File: src/rtl/alu_pkg.sv
// Shared definitions for the serial ALU datapath: op encoding, FSM states and slice-count helper.
package alu_pkg;

    localparam logic ALU_OP_ADD = 1'b0;
    localparam logic ALU_OP_SUB = 1'b1;

    typedef enum logic [1:0] {IDLE, RUN, DONE} alu_state_e;

    function automatic int unsigned alu_slices(input int unsigned width, input int unsigned chunk);
        return width / chunk;
    endfunction

endpackage

File: src/rtl/chunk_adder.sv
// CHUNK-bit ripple-carry adder built from full adders; also exposes the carry into its top bit.
module chunk_adder #(
    parameter int unsigned CHUNK = 16
) (
    input  logic [CHUNK-1:0] i_a,
    input  logic [CHUNK-1:0] i_b,
    input  logic             i_c_in,
    output logic [CHUNK-1:0] o_sum,
    output logic             o_c_out,
    output logic             o_c_msb_in
);

    logic [CHUNK:0] w_c;

    assign w_c[0] = i_c_in;

    for (genvar i = 0; i < CHUNK; i++) begin : g_fa
        assign o_sum[i]  = i_a[i] ^ i_b[i] ^ w_c[i];
        assign w_c[i+1]  = (i_a[i] & i_b[i]) | (i_a[i] & w_c[i]) | (i_b[i] & w_c[i]);
    end

    assign o_c_out    = w_c[CHUNK];
    assign o_c_msb_in = w_c[CHUNK-1];

endmodule

File: src/rtl/alu_serial_addsub.sv
// Multi-cycle add/subtract: one CHUNK-bit slice per clock, LSB slice first, x86-style flags.
module alu_serial_addsub
    import alu_pkg::*;
#(
    parameter int unsigned WIDTH = 64,
    parameter int unsigned CHUNK = 16
) (
    input  logic             i_clk,
    input  logic             i_rst_n,
    input  logic             i_start,
    input  logic             i_op,
    input  logic [WIDTH-1:0] i_a,
    input  logic [WIDTH-1:0] i_b,
    output logic             o_busy,
    output logic             o_done,
    output logic [WIDTH-1:0] o_result,
    output logic             o_cf,
    output logic             o_zf,
    output logic             o_sf,
    output logic             o_of
);

    localparam int unsigned N     = alu_slices(WIDTH, CHUNK);
    localparam int unsigned IDX_W = (N > 1) ? $clog2(N) : 1;
    localparam logic [IDX_W-1:0] LAST_IDX = IDX_W'(N - 1);

    if ((WIDTH % CHUNK) != 0 || WIDTH < 2) begin : g_bad_cfg
        $error("alu_serial_addsub: CHUNK must divide WIDTH and WIDTH must be >= 2");
    end

    alu_state_e       r_state;
    logic [WIDTH-1:0] r_a;
    logic [WIDTH-1:0] r_b;
    logic [WIDTH-1:0] r_acc;
    logic [IDX_W-1:0] r_idx;
    logic             r_carry;
    logic             r_op;
    logic             r_busy;
    logic             r_done;
    logic [WIDTH-1:0] r_result;
    logic             r_cf;
    logic             r_zf;
    logic             r_sf;
    logic             r_of;

    logic [CHUNK-1:0] w_sum;
    logic             w_cout;
    logic             w_cmsb;
    logic [WIDTH-1:0] w_acc_next;

    chunk_adder #(
        .CHUNK (CHUNK)
    ) u_chunk_adder (
        .i_a        (r_a[CHUNK-1:0]),
        .i_b        (r_b[CHUNK-1:0]),
        .i_c_in     (r_carry),
        .o_sum      (w_sum),
        .o_c_out    (w_cout),
        .o_c_msb_in (w_cmsb)
    );

    // Operands shift down a slice per cycle; new sum slices enter the accumulator from the top.
    assign w_acc_next = (r_acc >> CHUNK) | (WIDTH'(w_sum) << (WIDTH - CHUNK));

    always_ff @(posedge i_clk or negedge i_rst_n) begin
        if (!i_rst_n) begin
            r_state  <= IDLE;
            r_a      <= '0;
            r_b      <= '0;
            r_acc    <= '0;
            r_idx    <= '0;
            r_carry  <= 1'b0;
            r_op     <= ALU_OP_ADD;
            r_busy   <= 1'b0;
            r_done   <= 1'b0;
            r_result <= '0;
            r_cf     <= 1'b0;
            r_zf     <= 1'b0;
            r_sf     <= 1'b0;
            r_of     <= 1'b0;
        end else begin
            case (r_state)
                IDLE, DONE: begin
                    r_done <= 1'b0;
                    if (i_start) begin
                        r_state <= RUN;
                        r_busy  <= 1'b1;
                        r_a     <= i_a;
                        r_b     <= i_b ^ {WIDTH{i_op}};
                        r_carry <= i_op;
                        r_op    <= i_op;
                        r_idx   <= '0;
                    end else begin
                        r_state <= IDLE;
                        r_busy  <= 1'b0;
                    end
                end
                RUN: begin
                    r_a     <= r_a >> CHUNK;
                    r_b     <= r_b >> CHUNK;
                    r_acc   <= w_acc_next;
                    r_carry <= w_cout;
                    r_idx   <= r_idx + IDX_W'(1);
                    if (r_idx == LAST_IDX) begin
                        r_state  <= DONE;
                        r_busy   <= 1'b0;
                        r_done   <= 1'b1;
                        r_result <= w_acc_next;
                        r_cf     <= (r_op == ALU_OP_SUB) ? ~w_cout : w_cout;
                        r_zf     <= (w_acc_next == '0);
                        r_sf     <= w_acc_next[WIDTH-1];
                        r_of     <= w_cmsb ^ w_cout;
                    end
                end
                default: begin
                    r_state <= IDLE;
                    r_busy  <= 1'b0;
                    r_done  <= 1'b0;
                end
            endcase
        end
    end

    assign o_busy   = r_busy;
    assign o_done   = r_done;
    assign o_result = r_result;
    assign o_cf     = r_cf;
    assign o_zf     = r_zf;
    assign o_sf     = r_sf;
    assign o_of     = r_of;

endmodule

File: config.mk
export PLATFORM = ihp-sg13g2
export DESIGN_NAME = alu_serial_addsub
export DESIGN_NICKNAME = d
export VERILOG_FILES = /design/src/rtl/alu_pkg.sv /design/src/rtl/chunk_adder.sv /design/src/rtl/alu_serial_addsub.sv
export SDC_FILE = /design/constraint.sdc
export NUM_CORES = 1
export LEC_CHECK = 0
export ABC_AREA = 1
export BUFFER_PORTS_ARGS = -buffer_cell sg13g2_buf_2
export CELL_PAD_IN_SITES_DETAIL_PLACEMENT = 0
export CELL_PAD_IN_SITES_GLOBAL_PLACEMENT = 1
export CORE_MARGIN = 24
export CORE_UTILIZATION = 45
export DETAILED_ROUTE_END_ITERATION = 16
export PLACE_DENSITY = 0.83
export SLEW_MARGIN = 20
export SYNTH_ARGS = -nofsm -noshare
export SYNTH_HDL_FRONTEND = slang
export SYNTH_SLANG_ARGS = --single-unit
File: constraint.sdc
create_clock -name i_clk -period 2.98 [get_ports i_clk]
set_input_delay 0.298 -clock i_clk [delete_from_list [all_inputs] [get_ports i_clk]]
set_output_delay 0.298 -clock i_clk [all_outputs]
set_load 0.005 [all_outputs]
==> results.cfg, run 1 <==
[drt]
drc = 0
viasPerCell = 5.88
dr.pass1.iters = 5
vias = 9617
drt-total-wl_mm = 44.7
wl_per_cell_um = 27.3
ant_nets = 0
drt_iter0_markers = 462

[min_path]
hold_path.class = input port to register
hold_depth = 3
hold_end = r_a[48]$_DFFE_PN0P_
worstHoldStart = i_a[48]

[clocking]
cts_root_buf = buf_8
clockBufferDepth = 3
cts_sinks = 249
postCtsHoldBufs = 0
clk_pin_slew_ns = 0.03
cts_tree = built
cts_made_buffers = 41
clk_latency_ns = 0.29
htree_levels = 3

[worst_setup_path]
timing.rr.start = r_b[0]$_DFFE_PN0P_
r2r_cells = 36
cp-start-kind = register
required_ns = 3.15
crit_top_cell = buf_1
max_stage_delay_ns = 0.19
crit_path_top_delay_cell = dfrbpq_2
critical_path_class = register to register
regToRegSetupSlack_ns = -0.21
worst_ep_arrival_time_ns = 3.36
crit_path_max_fanout = 3
r2r_end = o_zf$_DFFE_PN0P_
end_kind = register

[sta]
hold_ws_ns = 0.179
fin_setup_tns_ns = -1.37
layout_setup_ws_ns = -0.207
fin_crit_sh = 1.07
final_max_slew_viol_count = 0
drv_fanout = 0
fmax_ghz = 0.314
rsz0062_at_grt = true
slew_headroom = 0.891
worstMarginPinSlew_ns = 0.273
hold_viol = 0
fin_skew_ns = 0.00758
finalSetupViolCount = 10
fin_crit_ns = 3.19

[synthesis]
synthesis.instances = 1200
ys_seq_area_frac = 0.598
ys_top_cells_by_count = dfrbpq_1 (249), nand2_1 (227), o21ai_1 (220), inv_1 (114), buf_1 (78)
synth_area_leaders = dfrbpq_1 (60%), o21ai_1 (9.8%), nand2_1 (8.1%)
synth.most_common_cell = dfrbpq_1
synth_warnings = 1
syn_nets = 1332
netlist.area_leader.share = 0.598
avgSynthCellArea_um2 = 17.0
yosysTopAreaCell = dfrbpq_1
ys_ff_latch = 249
syn_area_um2 = 20400
synth_ff_type = dfrbpq_1
yosysUniqueCellTypes = 20

[power]
p_leak_nw = 1350
power_density_nw_per_um2 = 561
vdd_drop_max_mv = 14.6
fin_total_pwr_mw = 14.2

[grt]
grt_pass1_wl_mm = 67.8
first_global_vias = 10200
grt_usage = 0.0848
antenna_found_initial = 0
grt_max_degree = 9
grt_overflow = 0

[die]
pin_count = 202
start_util = 0.461
die_x_um = 261
coreArea_um2 = 44200
rows = 55
taps = 0
die_h_um = 261
die-area_um2 = 68100

[cells_and_area]
utilization = 0.574
layout-drive-gt1-share = 0.183
ff_latch_area_um2 = 12200
fillCellCount = 2336
insertedDiodeCount = 0
multiInputGateArea_um2 = 7040
area_growth_syn_to_layout_pct = 24.5
stdcell_area_um2 = 25400
nNetsFinal = 1768

[place]
place_area_um2 = 22700
hpwl_mm = 34.1
port_buffers = 201
place_congestion = 0.549

[run_status]
status = complete, but fails checks
violations = negative setup slack

[run]
maxCapViolCount = 0
## metal layers
layer / GRT usage / wire length (µm)
Metal2: 0.194 / 21800
Metal3: 0.146 / 21300
Metal4: 0.00441 / 1500
Metal5: 0 / 19
## cell families (layout without fill, tap and decap cells)
group | count (synthesis) | in the layout | synth area share
xor+xnor | 36 | 36 | 0.0256
mux | 9 | 9 | 0.00801
flops | 249 | 249 | 0.598
simple gates | 365 | 365 | 0.149
buf+inv | 195 | 631 | 0.0592
compound gates | 346 | 346 | 0.160
## cell usage in the layout (no fill, tap or decap), drive strengths merged
master / count
inv: 118
o21ai: 220
nand3: 53
xnor2: 36
nand4: 5
mux2: 9
dfrbpq: 249
nor4: 10
a22oi: 60
nand3b: 9
nor3: 2
buf: 513
a21o: 6
nor2: 21
a21oi: 60
nand2b: 17
nand2: 248
## area by class of cell
| type | count | area share |
|---|---|---|
| clock buffers | 42 | 0.0673 |
| clock inverters | 1 | 0.000214 |
| inverters | 117 | 0.0253 |
| multi-input cells | 756 | 0.277 |
| flip-flops and latches | 249 | 0.481 |
| repair buffers | 471 | 0.149 |
## worst max-delay path by stage
stage,cells after the start,end,from
after floorplan,33,o_cf$_DFFE_PN0P_,r_b[0]$_DFFE_PN0P_
after global placement,33,o_cf$_DFFE_PN0P_,r_b[0]$_DFFE_PN0P_
after detailed placement,34,o_cf$_DFFE_PN0P_,r_b[0]$_DFFE_PN0P_
after CTS,35,o_cf$_DFFE_PN0P_,r_b[0]$_DFFE_PN0P_
after global routing,34,o_of$_DFFE_PN0P_,r_b[0]$_DFFE_PN0P_
final,36,o_zf$_DFFE_PN0P_,r_b[0]$_DFFE_PN0P_
## worst max-delay path, delay by kind of cell (launching register included)
kind | cells | cell delay (ns)
and+or+nand+nor | 18 | 1.62
xor gates and xnor gates | 1 | 0.11
DFF | 1 | 0.19
buffers and inverters | 17 | 1.13
## power by group
part / internal (mW) / switching, mW / total (mW)
logic: 1.65 / 2.45 / 4.10
registers: 6.79 / 0.555 / 7.34
clock network: 1.83 / 0.961 / 2.79
## what timing repair did
item                                    CTS  global route
pin swaps                                 4             9
endpoints found under the setup margin    8            14
setup buffers                           111            16
gates resized for setup                   3            12
## through the flow
step / worst slack, ns / std cells
finish: -0.207 / 1636
global route: -0.461 / 1636
CTS: -0.0330 / 1625
detailed placement: -0.0876 / 1471
global placement: 0.0588 / 1471
floorplan: 0.249 / 1200
## flip-flops by register name, indices dropped and copies added, names as in the netlist
| name | flops |
|---|---|
| r_op | 1 |
| o_cf | 1 |
| o_zf | 1 |
| r_carry | 1 |
| r_idx | 2 |
| r_b | 64 |
| o_done | 1 |
| o_result | 64 |
| r_state | 1 |
| r_a | 64 |
| o_of | 1 |
| r_acc | 48 |
(Power assumes the default switching activity.)
==> inputs of run 2 (changes only) <==
--- a/config.mk
+++ b/config.mk
@@ -10,9 +10,9 @@
 export CELL_PAD_IN_SITES_DETAIL_PLACEMENT = 0
 export CELL_PAD_IN_SITES_GLOBAL_PLACEMENT = 1
 export CORE_MARGIN = 24
-export CORE_UTILIZATION = 45
+export CORE_UTILIZATION = 30
 export DETAILED_ROUTE_END_ITERATION = 16
-export PLACE_DENSITY = 0.83
+export PLACE_DENSITY = 0.59
 export SLEW_MARGIN = 20
 export SYNTH_ARGS = -nofsm -noshare
 export SYNTH_HDL_FRONTEND = slang
==> results.cfg, run 2 (synthesis results as in run 1) <==
[worst_setup_path]
r2r_cells = 34
regToRegSetupSlack_ns = -0.23
crit_cells = 34
r2r_end = o_result[63]$_DFFE_PN0P_
cp_top_family = simple AND/OR/NAND/NOR gates
cp-start-kind = register
crit_path_top_delay_cell = dfrbpq_2
max_stage_delay_ns = 0.20
end_kind = register
timing.rr.start = r_b[0]$_DFFE_PN0P_
crit_path_max_fanout = 3
critical_path_class = register to register
cp.buffers_inverters = 2
worst_ep_arrival_time_ns = 3.38
crit_top_cell = nand2_2
required_ns = 3.15

[grt]
grt_pass1_wl_mm = 71.0
antenna_found_initial = 0
first_global_vias = 9857
grt_overflow = 0
grt_max_degree = 9
grt_usage = 0.0656

[cells_and_area]
fillCellCount = 4239
layout-drive-gt1-share = 0.178
final_cell_mix = dfrbpq_1 (247), buf_1 (247), nand2_1 (226)
nNetsFinal = 1748
utilization = 0.376
ff_latch_area_um2 = 12200
multiInputGateArea_um2 = 7000
area_growth_syn_to_layout_pct = 23.6
insertedDiodeCount = 0

[die]
die-area_um2 = 95300
taps = 0
coreArea_um2 = 67000
rows = 68
die_h_um = 309
die_x_um = 309
start_util = 0.304
pin_count = 202

[drt]
drc = 0
vias = 9359
viasPerCell = 5.79
dr.pass1.iters = 4
drt_iter0_markers = 541
drt-total-wl_mm = 49.0
wl_per_cell_um = 30.3
ant_nets = 0

[sta]
slew_headroom = 0.865
fin_crit_sh = 1.08
fin_crit_ns = 3.21
drv_fanout = 0
final_max_slew_viol_count = 0
layout_setup_ws_ns = -0.234
hold_ws_ns = 0.181
finalSetupViolCount = 11
rsz0062_at_grt = true
worstMarginPinSlew_ns = 0.338
fmax_ghz = 0.311
hold_viol = 0
fin_skew_ns = 0.00452

[place]
place_congestion = 0.508
hpwl_mm = 38.1
port_buffers = 201

[clocking]
postCtsHoldBufs = 0
cts_made_buffers = 41
cts_sinks = 249
clk_pin_slew_ns = 0.03
clk_latency_ns = 0.29
clockBufferDepth = 3
htree_levels = 3
cts_root_buf = buf_8
cts_tree = built

[run]
maxCapViolCount = 0

[power]
p_leak_nw = 2760
fin_total_pwr_mw = 14.2
vdd_drop_max_mv = 23.2
power_density_nw_per_um2 = 564

[run_status]
status = complete, but fails checks
violations = negative setup slack

[min_path]
hold_end = r_a[56]$_DFFE_PN0P_
hold_path.class = input port to register
worstHoldStart = i_a[56]
hold_depth = 3
==> run 2: worst reg2reg max path: cells and delay by family, from the launching register on <==
kind	cells	stage delay [ns]
XOR/XNOR	1	0.15
buffers and inverters	2	0.18
flip-flops	1	0.20
AND/OR/NAND/NOR	30	2.50
AO/OA/AOI/OAI	1	0.05
==> run 2: what timing repair did <==
action / CTS / global route
setup buffers: 83 / 17
pin swaps: 3 / 7
resized for setup: 2 / 3
endpoints found under the setup margin: 8 / 12
gates cloned: 0 / 0
==> run 2: where the power goes <==
| part | switching [mW] | total, mW | internal, mW |
|---|---|---|---|
| Sequential | 0.575 | 7.36 | 6.79 |
| Combinational | 2.41 | 4.02 | 1.60 |
| Clock | 0.994 | 2.83 | 1.83 |
| Total | 3.98 | 14.2 | 10.2 |
==> run 2: final cells by class <==
type                    instances  share of cell area
flip-flops and latches        249               0.484
multi-input cells             756               0.278
repair buffers                451               0.145
clock buffers                  42              0.0678
inverters                     117              0.0255
clock inverters                 1            0.000216
==> run 2: per-layer routing <==
layer / wire, µm / track usage / up-vias / share of wire
Metal4: 758 / 0 / 0 / 0.015
Metal3: 24300 / 0.118 / 101 / 0.50
Metal1: - / - / 5045 / -
Metal5: 0 / 0 / - / 0
Metal2: 24000 / 0.147 / 4213 / 0.49
==> run 2: stage by stage <==
step	worst slack (ns)	setup TNS (ns)	std cells	cell area [µm²]
6_report	-0.234	-1.70	1616	25200
5_1_grt	-0.549	-5.30	1616	25200
4_1_cts	-0.0135	-0.0350	1599	25100
3_5_place_dp	-0.0964	-0.346	1473	22700
3_3_place_gp	-0.00845	-0.00845	1473	22700
2_1_floorplan	0.249	0	1200	20400
==> run 2: how the worst max path moves through the flow <==
stage | from | to | slack, ns
finish | r_b[0]$_DFFE_PN0P_ | o_result[63]$_DFFE_PN0P_ | -0.23
global route | r_b[0]$_DFFE_PN0P_ | o_zf$_DFFE_PN0P_ | -0.55
CTS | r_b[0]$_DFFE_PN0P_ | o_cf$_DFFE_PN0P_ | -0.01
detailed placement | r_b[0]$_DFFE_PN0P_ | o_cf$_DFFE_PN0P_ | -0.1
global placement | r_b[0]$_DFFE_PN0P_ | o_cf$_DFFE_PN0P_ | -0.008
floorplan | r_b[0]$_DFFE_PN0P_ | o_cf$_DFFE_PN0P_ | 0.25
==> inputs of run 3 (changes only) <==
--- a/config.mk
+++ b/config.mk
@@ -12,7 +12,7 @@
 export CORE_MARGIN = 24
 export CORE_UTILIZATION = 30
 export DETAILED_ROUTE_END_ITERATION = 16
-export PLACE_DENSITY = 0.59
+export PLACE_DENSITY = 0.61
 export SLEW_MARGIN = 20
 export SYNTH_ARGS = -nofsm -noshare
 export SYNTH_HDL_FRONTEND = slang
==> constraint.sdc (replaced) <==
create_clock -name i_clk -period 2.8 [get_ports i_clk]
set_input_delay 0.28 -clock i_clk [delete_from_list [all_inputs] [get_ports i_clk]]
set_output_delay 0.28 -clock i_clk [all_outputs]
set_load 0.05 [all_outputs]
==> results.cfg, run 3 (synthesis results as in run 1) <==
[grt]
grt_pass1_wl_mm = 71.9
first_global_vias = 10200
grt_max_degree = 9
grt_usage = 0.0660
antenna_found_initial = 0
grt_overflow = 0

[min_path]
worstHoldStart = i_a[63]
hold_depth = 3
hold_path.class = input port to register

[worst_setup_path]
cp-start-kind = register
end_kind = register
r2r_cells = 33
worst_ep_arrival_time_ns = 3.28
crit_top_cell = buf_1
crit_path_max_fanout = 3
max_stage_delay_ns = 0.19
required_ns = 2.97
timing.rr.start = r_b[0]$_DFFE_PN0P_
crit_path_top_delay_cell = dfrbpq_2
critical_path_class = register to register
timing.critical_path.from = r_b[0]$_DFFE_PN0P_

[power]
fin_total_pwr_mw = 15.9
p_leak_nw = 2740
vdd_drop_max_mv = 13.1
power_density_nw_per_um2 = 626

[cells_and_area]
area_growth_syn_to_layout_pct = 24.4
fillCellCount = 4233
insertedDiodeCount = 0
final_common_cell = buf_1
final_cell_mix = buf_1 (263), dfrbpq_1 (247), nand2_1 (225)
layout-drive-gt1-share = 0.180
ff_latch_area_um2 = 12200
nNetsFinal = 1767
utilization = 0.379
multiInputGateArea_um2 = 7020

[clocking]
htree_levels = 3
cts_root_buf = buf_8
clk_pin_slew_ns = 0.03
cts_made_buffers = 41
clk_latency_ns = 0.29
cts_tree = built
cts_sinks = 249
postCtsHoldBufs = 0
clockBufferDepth = 3

[sta]
slew_headroom = 0.879
worstMarginPinSlew_ns = 0.303
hold_ws_ns = 0.157
fin_crit_ns = 3.10
fin_setup_tns_ns = -2.05
rsz0062_at_grt = true
fmax_ghz = 0.322
hold_viol = 0
drv_fanout = 0
finalSetupViolCount = 10
fin_skew_ns = 0.00926
final_max_slew_viol_count = 0
layout_setup_ws_ns = -0.302
fin_crit_sh = 1.11

[die]
die_x_um = 309
coreArea_um2 = 67000
taps = 0
rows = 68
die-area_um2 = 95300
pin_count = 202
die_h_um = 309
start_util = 0.304

[run_status]
violations = negative setup slack
status = complete, but fails checks

[drt]
dr.pass1.iters = 4
drt-total-wl_mm = 48.4
wl_per_cell_um = 29.6
drc = 0
ant_nets = 0
vias = 9438
drt_iter0_markers = 349
viasPerCell = 5.77

[place]
place_congestion = 0.527
dp_slack_ns = -0.209
port_buffers = 201
hpwl_mm = 38.2

[run]
maxCapViolCount = 0
## run 3: cell type report
type	instances	area share
flip-flops and latches	249	0.481
clock inverters	1	0.000214
inverters	117	0.0253
clock buffers	42	0.0673
multi-input cells	756	0.277
repair buffers	470	0.150
## run 3: timing repair
action                                  4_1_cts  5_1_grt
setup buffers                                78        7
resized for setup                             4        4
pin swaps                                     4        6
endpoints found under the setup margin       10       14
## run 3: metal layers
metal | wire, µm | part of all wire | track usage | vias to the layer above
Metal5 | 0 | 0 | 0 | -
Metal4 | 692 | 0.014 | 0.000494 | 0
Metal3 | 24000 | 0.50 | 0.119 | 84
Metal2 | 23700 | 0.49 | 0.147 | 4258
Metal1 | - | - | - | 5096
## run 3: power by group
group	total, mW	switching [mW]	internal (mW)
clock	2.99	1.04	1.95
sequential	7.84	0.617	7.22
combinational	5.05	3.28	1.77
total	15.9	4.94	10.9
## run 3: final timing paths
check,to,slack (ns)
min in group asynchronous,r_b[36]$_DFFE_PN0P_,0.25
hold / removal,r_a[63]$_DFFE_PN0P_,0.16
max in group asynchronous,r_a[19]$_DFFE_PN0P_,1.66
setup reg to reg,o_zf$_DFFE_PN0P_,-0.30
hold reg to reg,r_acc[25]$_DFFE_PN0P_,0.28
setup / recovery,o_zf$_DFFE_PN0P_,-0.30
## run 3: critical path, delay by kind of cell, from the launching register on
family	cells	cell delay, ns
xor gates and xnor gates	1	0.15
buffers and inverters	13	0.82
DFF	1	0.19
and+or+nand+nor	19	1.78
## run 3: metrics by stage
step / instance area, µm² / std cells
after floorplan: 20400 / 1200
after global placement: 23000 / 1508
after detailed placement: 23000 / 1508
after CTS: 25300 / 1629
after global routing: 25400 / 1635
final: 25400 / 1635
